### src/rtl/pipe_addsub_if.sv
// Handshake bundle for pipe_addsub: input side (in_valid/in_ready, a, b,
// cin, sub) and output side (out_valid/out_ready, sum, cout, ovf).
interface pipe_addsub_if #(
  parameter int WIDTH = 32
);
  logic             in_valid;
  logic             in_ready;
  logic [WIDTH-1:0] a;
  logic [WIDTH-1:0] b;
  logic             cin;
  logic             sub;
  logic             out_valid;
  logic             out_ready;
  logic [WIDTH-1:0] sum;
  logic             cout;
  logic             ovf;

  modport master (
    output in_valid, a, b, cin, sub, out_ready,
    input  in_ready, out_valid, sum, cout, ovf
  );

  modport slave (
    input  in_valid, a, b, cin, sub, out_ready,
    output in_ready, out_valid, sum, cout, ovf
  );
endinterface

### src/rtl/pipe_addsub.sv
// Pipelined ripple add/sub: WIDTH split in STAGES chunks, one chunk per stage.
// Ports: clk, reset (async high), bus (pipe_addsub_if.slave).
// Option: ADDSUB_SATURATE_EN clamps sum on signed overflow.
module pipe_addsub #(
  parameter int WIDTH  = 32,
  parameter int STAGES = 4
) (
  input  logic          clk,
  input  logic          reset,
  pipe_addsub_if.slave  bus
);
  localparam int CW = WIDTH / STAGES;

  logic adv;
  logic             ov_q;
  logic [WIDTH-1:0] sum_q;
  logic             cout_q;
  logic             ovf_q;

  assign adv          = ~ov_q | bus.out_ready;
  assign bus.in_ready = adv;
  assign bus.out_valid = ov_q;
  assign bus.sum      = sum_q;
  assign bus.cout     = cout_q;
  assign bus.ovf      = ovf_q;

  // Per-stage inputs. Operands are shifted right as chunks are consumed;
  // result chunks are shifted in from the top.
  logic [STAGES-1:0][WIDTH-1:0] a_i;
  logic [STAGES-1:0][WIDTH-1:0] b_i;
  logic [STAGES-1:0][WIDTH-1:0] s_i;
  logic [STAGES-1:0]            c_i;
  logic [STAGES-1:0]            v_i;
  logic [STAGES-1:0]            sa_i;
  logic [STAGES-1:0]            sb_i;

  assign a_i[0]  = bus.a;
  assign b_i[0]  = bus.b ^ {WIDTH{bus.sub}};
  assign s_i[0]  = '0;
  assign c_i[0]  = bus.cin ^ bus.sub;
  assign v_i[0]  = bus.in_valid;
  assign sa_i[0] = bus.a[WIDTH-1];
  assign sb_i[0] = bus.b[WIDTH-1] ^ bus.sub;

  for (genvar k = 0; k < STAGES; k++) begin : g_st
    logic [CW:0]      add;
    logic [WIDTH-1:0] s_n;

    assign add = {1'b0, a_i[k][CW-1:0]}
               + {1'b0, b_i[k][CW-1:0]}
               + {{CW{1'b0}}, c_i[k]};
    assign s_n = (s_i[k] >> CW)
               | (WIDTH'(add[CW-1:0]) << (WIDTH - CW));

    if (k < STAGES - 1) begin : g_mid
      logic [WIDTH-1:0] a_q;
      logic [WIDTH-1:0] b_q;
      logic [WIDTH-1:0] s_q;
      logic             c_q;
      logic             v_q;
      logic             sa_q;
      logic             sb_q;

      always_ff @(posedge clk or posedge reset) begin
        if (reset) begin
          a_q  <= '0;
          b_q  <= '0;
          s_q  <= '0;
          c_q  <= 1'b0;
          v_q  <= 1'b0;
          sa_q <= 1'b0;
          sb_q <= 1'b0;
        end else if (adv) begin
          a_q  <= a_i[k] >> CW;
          b_q  <= b_i[k] >> CW;
          s_q  <= s_n;
          c_q  <= add[CW];
          v_q  <= v_i[k];
          sa_q <= sa_i[k];
          sb_q <= sb_i[k];
        end
      end

      assign a_i[k+1]  = a_q;
      assign b_i[k+1]  = b_q;
      assign s_i[k+1]  = s_q;
      assign c_i[k+1]  = c_q;
      assign v_i[k+1]  = v_q;
      assign sa_i[k+1] = sa_q;
      assign sb_i[k+1] = sb_q;
    end else begin : g_last
      logic             ovf_n;
      logic [WIDTH-1:0] r_n;

      // Same-sign operands giving a result of the other sign.
      assign ovf_n = (sa_i[k] ~^ sb_i[k])
                   & (s_n[WIDTH-1] ^ sa_i[k]);

`ifdef ADDSUB_SATURATE_EN
      // Operand sign picks the rail: + -> 0111..1, - -> 1000..0.
      assign r_n = ovf_n
                 ? {sa_i[k], {(WIDTH-1){~sa_i[k]}}}
                 : s_n;
`else
      assign r_n = s_n;
`endif

      always_ff @(posedge clk or posedge reset) begin
        if (reset) begin
          ov_q   <= 1'b0;
          sum_q  <= '0;
          cout_q <= 1'b0;
          ovf_q  <= 1'b0;
        end else if (adv) begin
          ov_q   <= v_i[k];
          sum_q  <= r_n;
          cout_q <= add[CW];
          ovf_q  <= ovf_n;
        end
      end
    end
  end
endmodule
### src/flat_wrapper.sv
// flat-port wrapper written by rule: the top's interface ports become plain ports
module pipe_addsub_flat 
#(
  parameter int WIDTH  = 32,
  parameter int STAGES = 4
)
  (clk, reset, bus_in_valid, bus_a, bus_b, bus_cin, bus_sub, bus_out_ready, bus_in_ready, bus_out_valid, bus_sum, bus_cout, bus_ovf);
  pipe_addsub_if #(.WIDTH(WIDTH)) bus_i ();
  input  logic clk;
  input  logic reset;
  input wire logic [$bits(bus_i.in_valid)-1:0] bus_in_valid;
  input wire logic [$bits(bus_i.a)-1:0] bus_a;
  input wire logic [$bits(bus_i.b)-1:0] bus_b;
  input wire logic [$bits(bus_i.cin)-1:0] bus_cin;
  input wire logic [$bits(bus_i.sub)-1:0] bus_sub;
  input wire logic [$bits(bus_i.out_ready)-1:0] bus_out_ready;
  output wire logic [$bits(bus_i.in_ready)-1:0] bus_in_ready;
  output wire logic [$bits(bus_i.out_valid)-1:0] bus_out_valid;
  output wire logic [$bits(bus_i.sum)-1:0] bus_sum;
  output wire logic [$bits(bus_i.cout)-1:0] bus_cout;
  output wire logic [$bits(bus_i.ovf)-1:0] bus_ovf;
  assign bus_i.in_valid = bus_in_valid;
  assign bus_i.a = bus_a;
  assign bus_i.b = bus_b;
  assign bus_i.cin = bus_cin;
  assign bus_i.sub = bus_sub;
  assign bus_i.out_ready = bus_out_ready;
  assign bus_in_ready = bus_i.in_ready;
  assign bus_out_valid = bus_i.out_valid;
  assign bus_sum = bus_i.sum;
  assign bus_cout = bus_i.cout;
  assign bus_ovf = bus_i.ovf;
  pipe_addsub #(.WIDTH(WIDTH), .STAGES(STAGES)) u_core (.clk(clk), .reset(reset), .bus(bus_i));
endmodule
### config.mk
export PLATFORM = ihp-sg13g2
export DESIGN_NAME = pipe_addsub_flat
export DESIGN_NICKNAME = d
export VERILOG_FILES = /design/src/rtl/pipe_addsub_if.sv /design/src/rtl/pipe_addsub.sv /design/src/flat_wrapper.sv
export SDC_FILE = /design/constraint.sdc
export NUM_CORES = 1
export LEC_CHECK = 0
export ABC_AREA = 1
export BUFFER_PORTS_ARGS = -buffer_cell sg13g2_buf_4
export CAP_MARGIN = 40
export CORE_UTILIZATION = 32
export DETAILED_ROUTE_END_ITERATION = 16
export HOLD_SLACK_MARGIN = 0.15
export PLACE_DENSITY = 0.56
export SLEW_MARGIN = 20
export SYNTH_ARGS = -nofsm -noshare
export SYNTH_HDL_FRONTEND = slang
export SYNTH_SLANG_ARGS = --single-unit
### constraint.sdc
create_clock -name clk -period 6.35 [get_ports clk]
set_input_delay 1.905 -clock clk [delete_from_list [all_inputs] [get_ports clk]]
set_output_delay 1.905 -clock clk [all_outputs]
set_load 0.03 [all_outputs]
After elaboration in Yosys (flattened, before gate mapping)
Cells that the tools add are included.

cells by class
  bitwise operators = 11
  add/subtract/negate cells = 8

operators by type and width
  cell                                    number
  24-bit by 32-bit OR with 32-bit output  3
  8-bit by 8-bit adder with 9-bit output  4
  9-bit by 1-bit adder with 9-bit output  4
  32-bit bitwise XOR                      1
  1-bit bitwise XOR                       3
  1-bit bitwise AND                       1
  1-bit inverter                          1
  1-bit OR                                1
  1-bit XNOR                              1

storage, ports and cells
  output and inout bits = 36
  word-level logic and storage cells = 44
  bits of input ports = 70
  flip-flop bits (word level) = 215

Depth between registers and ports, before layout
Gate-level depths: netlist of the first run.

  depth after elaboration = 5
  gate-level depth with buffers = 18
  mapped depth without buffers = 18

Least setup slack after synthesis of the first run
No wires, ideal clock.

  path kind = input port to output port
  start = input port bus_out_ready
  end = output port bus_in_ready
  slack = 1.989 ns
  stages = 5
  path buffers = 3
  arrival time = 2.456 ns
  required time = 4.445 ns
  path through = nor2b_1 -> buf_8 -> inv_1 -> buf_1 -> buf_1

between the ends
  cells in the longest elaborated chain, start to end = 1

ends and longest elaborated chain
  item             RTL line            source
  start, declared  flat_wrapper.sv:16  input wire logic [$bits(bus_i.out_ready)-1:0] bus_out_ready;
  1-bit OR         pipe_addsub.sv:20   assign adv = ~ov_q | bus.out_ready;
  end, declared    flat_wrapper.sv:17  output wire logic [$bits(bus_i.in_ready)-1:0] bus_in_ready;

Every way passes these cells.

Worst setup path after layout of the first run
Ends and elaborated chain as after synthesis.

==> results of run 1 <==
-- registers in the layout, indices dropped and copies added, names as in the netlist --
name / count
u_core.g_st.g_mid.b_q: 45
u_core.g_st.g_mid.a_q: 45
u_core.bus.cout: 1
u_core.bus.sum: 32
u_core.g_st.g_mid.sb_q: 3
u_core.g_st.g_mid.c_q: 3
u_core.g_st.g_mid.v_q: 3
u_core.g_st.g_mid.s_q: 48
u_core.bus.ovf: 1
u_core.bus.out_valid: 1
u_core.g_st.g_mid.sa_q: 3
-- synth_stat cells (2+ instances only) --
cell type | count | share of area
sg13g2_a21oi_1 | 55 | 0.033
sg13g2_a22oi_1 | 2 | 0.0014
sg13g2_buf_1 | 31 | 0.015
sg13g2_buf_16 | 2 | 0.0060
sg13g2_buf_2 | 2 | 0.0012
sg13g2_buf_8 | 3 | 0.0047
sg13g2_dfrbpq_1 | 185 | 0.60
sg13g2_inv_1 | 47 | 0.017
sg13g2_mux2_1 | 64 | 0.077
sg13g2_nand2_1 | 106 | 0.051
sg13g2_nand2_2 | 35 | 0.025
sg13g2_nand2b_1 | 2 | 0.0012
sg13g2_nand3_1 | 7 | 0.0042
sg13g2_nand3b_1 | 4 | 0.0034
sg13g2_nor2_1 | 62 | 0.030
sg13g2_nor2b_1 | 4 | 0.0024
sg13g2_o21ai_1 | 66 | 0.040
sg13g2_xnor2_1 | 52 | 0.050
sg13g2_xor2_1 | 34 | 0.033
-- per-layer routing --
metal	GRT usage	up-vias	wire length (um)
Metal4	0	0	37
Metal3	0.0917	6	11500
Metal5	0	-	0
Metal1	-	3048	-
Metal2	0.113	2348	12000
-- worst min-delay path, stage by stage (launching register included) --
cell             delay (ps)
sg13g2_dfrbpq_1         170
sg13g2_nand2_1           40
sg13g2_o21ai_1           40
-- path summary, 6_finish.rpt --
path                                                           from                                        to  slack [ps]  cells after the start
max                                                   bus_out_ready                              bus_in_ready        1980                      4
min                        u_core.g_st[2].g_mid.s_q[22]$_DFFE_PP0P_  u_core.g_st[2].g_mid.s_q[22]$_DFFE_PP0P_         290                      2
max reg2reg                        u_core.bus.out_valid$_DFFE_PP0P_   u_core.g_st[1].g_mid.b_q[9]$_DFFE_PP0P_        4240                      9
min reg2reg                u_core.g_st[2].g_mid.s_q[22]$_DFFE_PP0P_  u_core.g_st[2].g_mid.s_q[22]$_DFFE_PP0P_         290                      2
max in group asynchronous                                     reset   u_core.g_st[2].g_mid.a_q[6]$_DFFE_PP0P_        3320                      7
min in group asynchronous                                     reset  u_core.g_st[0].g_mid.s_q[29]$_DFFE_PP0P_        1900                      2
-- stage by stage --
stage	instance area (um2)	instances
after floorplan	15100	768
after global placement	16800	918
after detailed placement	16800	918
after CTS	18300	974
after global routing	18300	974
final	18300	974
-- cells by family (layout without fill, tap and decap cells) --
logic type      Yosys count  in the layout
xor+xnor                 86             86
compound gates          124            124
simple gates            223            223
flops                   185            185
mux                      65             65
buf+inv                  85            291
-- cell type report --
type | instances | area (um2) | share of cell area
Clock inverter | 7 | 38.1 | 0.00208
Inverter | 47 | 256 | 0.0139
Clock buffer | 49 | 1500 | 0.0820
Multi-Input combinational cell | 498 | 5360 | 0.292
Sequential cell | 185 | 9060 | 0.494
Timing Repair Buffer | 188 | 2130 | 0.116
-- power groups by stage --
| stage | logic (W) | clock network, W | registers (W) |
|---|---|---|---|
| 3_5_place_dp | 0.00115 | 0 | 0.00249 |
| 6_report | 0.00113 | 0.00112 | 0.00247 |
| 4_1_cts | 0.00116 | 0.00115 | 0.00248 |
| 5_1_grt | 0.00127 | 0.00119 | 0.00252 |
| 3_3_place_gp | 0.00113 | 0 | 0.00249 |
| 2_1_floorplan | 0.000763 | 0 | 0.00255 |
==> summary by stage, run 1 <==
Power
The share of total power dissipated in sequential elements is 0.523. The power per standard cell area is 257 nW/um2. The peak ir drop on the vdd network is approximately 3000 uV.

The internal power of the cells totals ~0.0036 W. In this run the power spent charging and discharging nets is about 0.0011 W. Of the total power, the clock network draws 0.237. Of the total power, the share spent switching nets is 0.239. The reported leakage power is approximately 1900 nW. The post-route total power is 0.00472 W.

The share of total power dissipated in combinational logic is 0.240.

Timing
For the final database, setup skew stands at roughly 7.5 ps. The final-report max-slew violation count is 0. For the pin with the worst max-slew slack, the measured transition is 298 ps. Setup repair after global routing left no endpoint under its margin. The number of hold violations in the final report is 0.

After layout, the minimum clock period comes to roughly 4400 ps. Setup slack on the critical path of the routed design comes to about 2000 ps. The number of max-fanout violations in the final report was 1. The total negative slack is 0 ps. The worst pin sits at a relative slew slack of 0.881. Dividing the final minimum period by the clock period gives 0.689. The final number of setup-violating endpoints is 0.

The tightest hold path in the finished design has a slack of about 290 ps. Derived from the worst setup path, the maximum achievable clock frequency is 0.229 GHz.

Synth
The post-synthesis compound-gate area fraction is 0.0752. Counting every net in the synthesized netlist gives 838. The proportion of synthesized area in mux cells is 0.0783. The sequential element share of the synthesized area is 0.601. Synthesis handed over a netlist of between 700 and 800 instances.

The main combinational cell family by area after synthesis is simple AND/OR/NAND/NOR gates. The post-synthesis share of cell area spent on xor and xnor gates is 0.0828. For this run, the number of Yosys warnings is 1. A synthesized cell averages slightly below 20 um2. The summed instance area of the synthesized netlist is about 15,000 um2. Synthesis inferred around 190 register bits. The most used flip-flop cell after synthesis is sg13g2_dfrbpq_1. Of the total synthesized cell area, the portion taken by AND, OR, NAND and NOR gates is 0.119. Synthesis instantiated 24 different standard cells from the library.

Setup path
The number of buffers and inverters on the critical path is 3. On the critical path, the stage with the largest delay is an instance of sg13g2_nor2b_1. By instance count, the cell type seen most on the critical path is sg13g2_buf_4. STA classifies the critical path endpoint as a primary output. The worst setup path is launched from a primary input. The data required time at the worst endpoint is 4450 ps. In this run the worst path has a maximum fanout of 4. The critical path goes through buf_4 -> nor2b_1 -> inv_1 -> buf_4. The critical path in this run is classified as in -> out.

For the worst setup path, the data arrival time is 2470 ps. In this design, the largest share of critical-path delay is due to buffers and inverters. On the worst path, the slowest cell contributes a delay of approximately 200 ps.

Finish
Measured on the finished design, the core utilization comes to 0.393. For this run, the post-layout net count is 1,039. The most common cell after layout, fill and taps aside is sg13g2_dfrbpq_1. 0 antenna diodes ended up in the layout. The library cells used most frequently in the layout, excluding fill and tap cells, are sg13g2_dfrbpq_1, sg13g2_nand2_1, sg13g2_buf_4. The fill cell total of the finished layout is 2,856.

In the final layout, the share of cells above drive strength 1 is 0.197. The relative area change from synthesis to final layout is 21.6%.

Clock network
The clock reaches the later pin of the worst-skew pair after 370 ps. The total CTS buffers is 49. The number of buffers inserted by hold repair at cts is 0. The clock net in this run drives a total of 185 sinks. Clock-pin slew was measured on the worst setup and hold paths at roughly 30 ps. No sink is reached through more buffers than the 3 on the longest clock path. The H-tree was split into 5 levels. The TritonCTS clock tree is built. The tree is rooted in a sg13g2_buf_8. The post-CTS setup-driven buffer insertion count is 0. The number of gates resized after CTS was 0.

Die
The number of I/O pins is between 100 and 150. The width of the chip is approximately 250 um. For this configuration, the core starts out at a cell density of 0.323. Row generation in the floorplan step produced 57 rows.

The die span in y is around 250 um. The core region is 46,600 um2. The number of tapcells is 0. The area of the die is approximately 64,000 um2.

Status
The flow ran to the end, but the final reports show violations. The final reports fail on fanout limit.

GRT
The total track usage is 0.0507. The largest net degree at the start of global routing is 17. The number of global-route vias before repair is slightly below 6,000.

The first global-routing pass estimated about 38,000 um of wire. The total grt overflow is 0. The number of antenna violations at the first check in global routing was 0.

Route
The routed wirelength normalized by instance count is approximately 24 um. For this block, the via count after detailed routing is about 5,400. The first-pass iteration count of the detailed router is 4. The detail route stage leaves a number of antenna-violating nets equal to 0. In the routed layout, each cell is associated on average with a via count of between 5 and 6. The detailed router's first-iteration violation count is between 100 and 150. The number of DRC violations after detailed routing is 0. The sum of routed wire length over all layers is 23,600 um.

Hold path
The worst hold path belongs to the class reg -> reg.

Flow run
Max-cap violations in this run came to 0.

Placement
Before CTS, the worst setup slack after placement is just under 2000 ps. The wire-length estimate of the detail-placed layout is 17,900 um. The count of buffers added on input and output ports is 105.

The weighted congestion reported at the end of routability-driven placement is about 0.5.
No activity file was read; power rests on OpenSTA's default activity.
==> inputs of run 2 (changes only) <==
Clock period 6.35 ns to 4.4 ns, I/O delays scaled along.
==> run 2 against run 1 <==
The run still ends with fanout limit unresolved. Clock power grew 44%. Register-to-register slack worse by 1700 ps. Non-clock buffer count is 2 lower. Highest routed layer unchanged.
==> summary by stage, run 2 (synthesized netlist as in run 1, its figures left out) <==
Clock network
The number of sinks on the clock net was 185 (unchanged). The deepest clock path buffer count is 3 (unchanged). The TritonCTS clock tree is built (unchanged). The H-tree depth reported by CTS is 5 (unchanged). The post-cts sizing count was 0 (unchanged). The clock-pin slew on the worst setup and hold paths was 30 ps (about the same). The buffer cell driving the clock tree root is sg13g2_buf_8 (unchanged). The later-pin clock latency in the skew report is 370 ps (about the same). The number of buffers inserted by hold repair at cts is 0 (unchanged). The post-CTS setup-driven buffer insertion count is 0 (unchanged). The total CTS buffers is 49 (unchanged).

Finish
The share of final-layout standard cells stronger than drive strength 1 is 0.200 (was 0.197). The fill cell total of the finished layout came to 2,854 (was 2,856). The area taken by multi-input logic gates is 5360 um2 (unchanged).

The register area is 9060 um2 (unchanged). The number of diodes added for antenna fixing is 0 (unchanged). Largest registers: u_core.g_st.g_mid.s_q: 48 flops, u_core.g_st.g_mid.a_q: 45 flops, u_core.g_st.g_mid.b_q: 45 flops (unchanged). The relative area change from synthesis to final layout is 21.6% (about the same).

The total number of nets in the final design is 1,037 (was 1,039). Commonest cells after routing, fill and taps aside: sg13g2_dfrbpq_1, sg13g2_nand2_1, sg13g2_buf_4 (unchanged). The register containing the most flip-flops in the final layout was u_core.g_st.g_mid.s_q (unchanged). The most common cell after layout, fill and taps aside is sg13g2_dfrbpq_1 (unchanged). The final core area utilization came to 0.393 (about the same).

The flip-flop count of the largest register, all copies and words added is 48 (unchanged).

Setup path
The delay contributed by the slowest stage of the critical path is 150 ps (was 200 ps). The highest-delay cell along the critical path is sg13g2_inv_1 (was sg13g2_nor2b_1). The maximum fanout count along the critical path is 3 (was 4). The capturing element type of the critical path is a primary output (unchanged). The most frequent cell on the critical path is sg13g2_buf_4 (unchanged). The data required time at the worst endpoint was 3080 ps (was 4450 ps). The data arrival time of the critical path was 1770 ps (was 2470 ps). The sort of element at the start of the critical path is a primary input (unchanged). The start-to-end type of the worst setup path is in -> out (unchanged).

Cells along the critical path: buf_4 -> nor2b_1 -> inv_1 -> buf_4 (unchanged).

Timing
For the finished layout, the period the worst path requires is slightly above 3000 ps. The slew at the pin closest to its max-slew limit is 382 ps (was 298 ps). Setup repair after global routing missed its margin: no (unchanged). The clock skew is 6.62 ps (was 7.47 ps). In the finished design, the share of the clock period the worst path needs comes to 0.703. The number of hold violations in the final report came to 0 (unchanged).

Static timing analysis puts the maximum clock frequency at 0.323 GHz. The final-report max-slew violation count is 0 (unchanged). The number of max-fanout violations in the final report is 1 (unchanged). The relative slew slack is 0.847 (was 0.881). The total negative slack is 0 ps (unchanged). The final number of setup-violating endpoints is 0 (unchanged).

Die
The starting density of the core is 0.323 (unchanged). The area of the placeable core is 46,600 um2 (unchanged). The number of I/O pins is 106 (unchanged).

The die span in y is 252 um (unchanged). The standard-cell row count came to 57 (unchanged). The width of the chip is 252 um (unchanged). The area of the die is 63,600 um2 (unchanged). The number of tapcells came to 0 (unchanged).

GRT
The largest net degree at the start of global routing came to 17 (unchanged). The number of global-route vias before repair was 5,864 (was 5,909). The number of antenna violations at the first check in global routing is 0 (unchanged). The first-pass GRT wire length came to 38,100 um (was 37,800 um). The total track usage is 0.0509 (was 0.0507). The total grt overflow is 0 (unchanged).

Route
The number of DRC violations after detailed routing is 0 (unchanged). The first-pass iteration count of the detailed router came to 4 (unchanged). The detailed router's first-iteration violation count was 209 (was 148).

The count of nets left with antenna violations after detail routing came to 0 (unchanged). The routed wirelength normalized by instance count is 24.4 um (was 24.2 um). The per-cell via count in the routed design is 5.42 (was 5.55).

The sum of routed wire length over all layers is 23,700 um (was 23,600 um). The via count is 5,272 (was 5,402).

Flow run
The max-capacitance violation count is 0 (unchanged).

Power
The power per standard cell area is 371 nW/um2 (was 257 nW/um2). The reported leakage power is 1890 nW (was 1900 nW). The peak ir drop on the vdd network came to 5970 uV (was 2990 uV).

Status
Status: complete, but fails checks (unchanged). Violations in the final reports: fanout limit (unchanged).

Placement
The HPWL reported at the end of detailed placement came to 18,100 um (was 17,900 um). The number of buffers inserted by port buffering is 105 (unchanged). The weighted congestion reported at the end of routability-driven placement is 0.511 (was 0.502).

Hold path
The worst min-delay path category is reg -> reg (unchanged).
run 2: cell count changes in the layout (fill, tap and decap cells not counted):
cell | before | now
sg13g2_inv_2 | 0 | 1
sg13g2_inv_1 | 54 | 53
sg13g2_buf_2 | 0 | 1
sg13g2_buf_1 | 83 | 80
run 2: through the flow:
stage	total power, W	cell area [um2]	hold slack, ps	worst slack (ps)	cells
2_1_floorplan	0.00476	15100	263	1210	768
3_3_place_gp	0.00523	16800	277	1270	916
3_5_place_dp	0.00526	16800	281	1230	916
4_1_cts	0.00689	18300	290	1280	972
5_1_grt	0.00719	18300	298	1250	972
6_report	0.00681	18300	286	1310	972
run 2: routing by layer:
layer	wire length (um)	global-route usage	vias up
Metal5	0	0	-
Metal2	12500	0.117	2219
Metal4	67	0	0
Metal1	-	-	3044
Metal3	11100	0.0886	9
run 2: critical path, delay by kind of cell:
family	cells	cell delay, ps
and+or+nand+nor	1	110
buffers and inverters	3	330
run 2: final timing paths:
kind	startpoint	to	slack (ps)	cells after the start
max	bus_out_ready	bus_in_ready	1310	4
min reg2reg	u_core.g_st[0].g_mid.b_q[18]$_DFFE_PP0P_	u_core.g_st[0].g_mid.b_q[18]$_DFFE_PP0P_	290	2
min in group asynchronous	reset	u_core.g_st[0].g_mid.s_q[29]$_DFFE_PP0P_	1220	2
min	u_core.g_st[0].g_mid.b_q[18]$_DFFE_PP0P_	u_core.g_st[0].g_mid.b_q[18]$_DFFE_PP0P_	290	2
max in group asynchronous	reset	u_core.bus.sum[8]$_DFFE_PP0P_	2230	6
max reg2reg	u_core.bus.out_valid$_DFFE_PP0P_	u_core.g_st[2].g_mid.a_q[2]$_DFFE_PP0P_	2510	8
run 2: layout make-up:
cell class / count / area share
Sequential cell: 185 / 0.494
Multi-Input combinational cell: 498 / 0.292
Timing Repair Buffer: 186 / 0.115
Clock buffer: 49 / 0.0820
Inverter: 47 / 0.0140
Clock inverter: 7 / 0.00208
run 2: power breakdown:
group	switching, W	total [W]	internal, W
clock network	0.000529	0.00161	0.00108
registers	0.000267	0.00356	0.00329
logic	0.000826	0.00163	0.000807
==> inputs of run 3 (changes only) <==
Settings changed: ABC_AREA 1 to 0.
Clock period 4.4 ns to 3 ns, I/O delays scaled along.
==> run 3 against run 2 <==
The flow still finishes with violations (fanout limit). Critical path depth is the same. Clock power rose by 46%. Setup slack worse by 630 ps. Synthesized cell count shrank 1.3%. Via count rose by 6.7%. Total power up 48%. Register-to-register slack worse by 1200 ps. Clock skew is 3.4 ps lower. Final cell count decreased by 1.6%. Critical endpoint unchanged. Utilization down 0.12 points. Combinational power rose by 53%.
==> summary by stage, run 3 <==
Timing
The total negative slack came to 0 ps (unchanged). The setup slack of the critical path after layout was 681 ps (was 1310 ps). Setup repair after global routing missed its margin: no (unchanged). The worst path needs between 2000 and 2500 ps of the cycle, external delays included. The number of max-fanout violations in the final report is 1 (unchanged). The number of hold violations in the final report is 0 (unchanged). The final number of setup-violating endpoints is 0 (unchanged). The clock skew is 3.18 ps (was 6.62 ps). In the finished design, the share of the clock period the worst path needs comes to 0.773. The relative slew slack is 0.795 (was 0.847).

The slew at the pin closest to its max-slew limit is 514 ps (was 382 ps). The final-report max-slew violation count is 0 (unchanged). Based on the critical path, the design can be clocked at up to ~0.43 GHz. The worst hold slack came to 278 ps (was 286 ps).

Finish
The most common cell after layout, fill and taps aside is sg13g2_dfrbpq_1 (unchanged). Largest registers: u_core.g_st.g_mid.s_q: 48 flops, u_core.g_st.g_mid.a_q: 45 flops, u_core.g_st.g_mid.b_q: 45 flops (unchanged). The number of diodes added for antenna fixing is 0 (unchanged). Commonest cells after routing, fill and taps aside: sg13g2_dfrbpq_1, sg13g2_mux2_1, sg13g2_buf_4 (was sg13g2_dfrbpq_1, sg13g2_nand2_1, sg13g2_buf_4). The register containing the most flip-flops in the final layout is u_core.g_st.g_mid.s_q (unchanged). The flip-flop count of the largest register, all copies and words added is 48 (unchanged). The final standard cell count with taps included and fillers excluded is 956 (was 972).

The post-route cell area is 19,100 um2 (was 18,300 um2). The share of final-layout standard cells stronger than drive strength 1 was 0.188 (was 0.200). The total number of nets in the final design was 1,021 (was 1,037).

The fill cell total of the finished layout was 2,953 (was 2,854). The relative area change from synthesis to final layout came to 20.7% (was 21.6%).

Die
The width of the chip is 257 um (was 252 um). The area of the die is 66,100 um2 (was 63,600 um2). The standard-cell row count is 58 (was 57). The die span in y is 257 um (was 252 um).

The number of I/O pins was 106 (unchanged). The number of tapcells is 0 (unchanged). The starting density of the core came to 0.325 (was 0.323). The area of the placeable core is 48,600 um2 (was 46,600 um2).

Route
The detailed router's first-iteration violation count came to 192 (was 209). The via count is 5,623 (was 5,272). The count of nets left with antenna violations after detail routing is 0 (unchanged). The Metal3 wire length is 11,600 um (was 11,100 um). The routed wirelength normalized by instance count is 26.6 um (was 24.4 um). The sum of Metal4 wire segment lengths after detailed routing was 236 um (was 67 um). The sum of routed wire length over all layers is 25,500 um (was 23,700 um). The uppermost layer routed is Metal4 (unchanged). The Metal2 wire length is 13,600 um (was 12,500 um). The per-cell via count in the routed design is 5.88 (was 5.42). The first-pass iteration count of the detailed router is 4 (unchanged). The number of DRC violations after detailed routing came to 0 (unchanged).

Placement
The post-placement cell area is 17,500 um2 (was 16,800 um2). The weighted congestion reported at the end of routability-driven placement came to 0.492 (was 0.511). The cell count after placement came to 900 (was 916).

The number of buffers inserted by port buffering was 105 (unchanged). The worst setup timing slack at the placement stage is 542 ps (was 1230 ps). The HPWL reported at the end of detailed placement is 19,500 um (was 18,100 um).

Synth
The top cell type's share of synthesized area is 0.574 (was 0.601). The Yosys warning count is 1 (unchanged). The unique cell type count in the Yosys netlist is 36 (was 24). The dominant cell by count in the synthesized netlist is sg13g2_dfrbpq_1 (unchanged).

The average cell area after synthesis came to 20.8 um2 (was 19.6 um2). The dominant synthesized flop cell is sg13g2_dfrbpq_1 (unchanged). Top cells by area in the synthesized netlist: sg13g2_dfrbpq_1, sg13g2_mux2_1, sg13g2_xnor2_1 (was sg13g2_dfrbpq_1, sg13g2_mux2_1, sg13g2_nand2_1). The sequential element share of the synthesized area came to 0.574 (was 0.601). List of most frequent post-synthesis cells: sg13g2_dfrbpq_1, sg13g2_mux2_1, sg13g2_nand2_1, sg13g2_o21ai_1, sg13g2_xnor2_1 (was sg13g2_dfrbpq_1, sg13g2_nand2_1, sg13g2_o21ai_1, sg13g2_mux2_1, sg13g2_nor2_1). The biggest area consumer among synthesized cells is sg13g2_dfrbpq_1 (unchanged). The net count after synthesis came to 828 (was 838).

The summed instance area of the synthesized netlist was 15,800 um2 (was 15,100 um2). The number of instances in the synthesized netlist came to 758 (was 768). The number of register bits inferred by synthesis came to 185 (unchanged).

GRT
The total track usage is 0.0530 (was 0.0509). The first-pass GRT wire length is 41,000 um (was 38,100 um). The largest net degree at the start of global routing is 17 (unchanged). The total grt overflow is 0 (unchanged). The number of global-route vias before repair is 6,330 (was 5,864). The number of antenna violations at the first check in global routing is 0 (unchanged).

Setup path
The sort of element at the start of the critical path is a primary input (unchanged). The data required time at the worst endpoint came to 2100 ps (was 3080 ps). The capturing element type of the critical path is a primary output (unchanged). The start-to-end type of the worst setup path was in -> out (unchanged). The data arrival time of the critical path is 1420 ps (was 1770 ps).

The reg2reg setup slack was 1350 ps (was 2510 ps). The maximum fanout count along the critical path is 6 (was 3).

Clock network
The post-CTS setup-driven buffer insertion count was 0 (unchanged). The post-cts sizing count is 0 (unchanged). The H-tree depth reported by CTS was 5 (unchanged). The later-pin clock latency in the skew report is 370 ps (about the same).

The TritonCTS clock tree is built (unchanged). The number of sinks on the clock net came to 185 (unchanged). The buffer cell driving the clock tree root was sg13g2_buf_8 (unchanged). The deepest clock path buffer count is 3 (unchanged). The clock-pin slew on the worst setup and hold paths is 30 ps (about the same). The total CTS buffers is 49 (unchanged). The number of buffers inserted by hold repair at cts is 0 (unchanged).

Status
Violations in the final reports: fanout limit (unchanged). Status: complete, but fails checks (unchanged).

Power
The power per standard cell area came to 530 nW/um2 (was 371 nW/um2). The reported leakage power is 1980 nW (was 1890 nW). The peak ir drop on the vdd network is 6600 uV (was 5970 uV).

Hold path
The worst min-delay path category is reg -> reg (unchanged).

Flow run
The max-capacitance violation count came to 0 (unchanged).
run 3: cell types whose count changed after synthesis, sizes merged, moves of 16 or more:
cell   delta
nand2    -63
a21oi    -27
nor2     -27
xnor2    +16
inv      -24
mux2     +50
run 3: final timing paths:
| check | startpoint | end | cells past startpoint |
|---|---|---|---|
| worst max-delay path | bus_out_ready | bus_in_ready | 4 |
| worst min-delay path | u_core.g_st[2].g_mid.s_q[24]$_DFFE_PP0P_ | u_core.g_st[2].g_mid.s_q[24]$_DFFE_PP0P_ | 2 |
| worst max register to register | u_core.bus.out_valid$_DFFE_PP0P_ | u_core.g_st[0].g_mid.b_q[7]$_DFFE_PP0P_ | 8 |
| worst min register to register | u_core.g_st[2].g_mid.s_q[24]$_DFFE_PP0P_ | u_core.g_st[2].g_mid.s_q[24]$_DFFE_PP0P_ | 2 |
| max in group asynchronous | reset | u_core.g_st[0].g_mid.a_q[20]$_DFFE_PP0P_ | 5 |
| min in group asynchronous | reset | u_core.g_st[2].g_mid.s_q[19]$_DFFE_PP0P_ | 2 |
run 3: worst max-delay path, stage by stage:
cell,delay (ps)
sg13g2_buf_4,60
sg13g2_nor2b_1,150
sg13g2_inv_1,170
sg13g2_buf_4,140
run 3: routing by layer:
layer	up-vias	track usage
Metal1	3147	-
Metal2	2449	0.127
Metal5	-	0
Metal3	27	0.0882
Metal4	0	0
run 3: logic make-up (layout without fill, tap and decap cells):
kind of cell | count (synthesis) | after routing | share of synthesized area
AO/OA/AOI/OAI | 126 | 126 | 0.0810
buffers and inverters | 67 | 265 | 0.0329
flip-flops | 185 | 185 | 0.574
XOR/XNOR | 92 | 92 | 0.0846
multiplexers | 115 | 115 | 0.132
AND/OR/NAND/NOR | 173 | 173 | 0.0952
run 3: layout make-up:
cell class	instances	area, um2	share of cell area
Clock inverter	7	38.1	0.00200
Sequential cell	185	9060	0.476
Timing Repair Buffer	186	2120	0.111
Clock buffer	49	1500	0.0789
Multi-Input combinational cell	506	6210	0.326
Inverter	23	131	0.00685
run 3: power breakdown:
part           switching (W)  internal (W)  total [W]
clock network       0.000761       0.00159    0.00235
registers           0.000441       0.00482    0.00526
logic                0.00116       0.00133    0.00249
total                0.00236       0.00774     0.0101
run 3: through the flow:
step | utilization | power, W
final | 0.392 | 0.0101
after global routing | 0.392 | 0.0107
after CTS | 0.392 | 0.0102
after detailed placement | 0.360 | 0.00784
after global placement | 0.360 | 0.00782
after floorplan | - | 0.00709
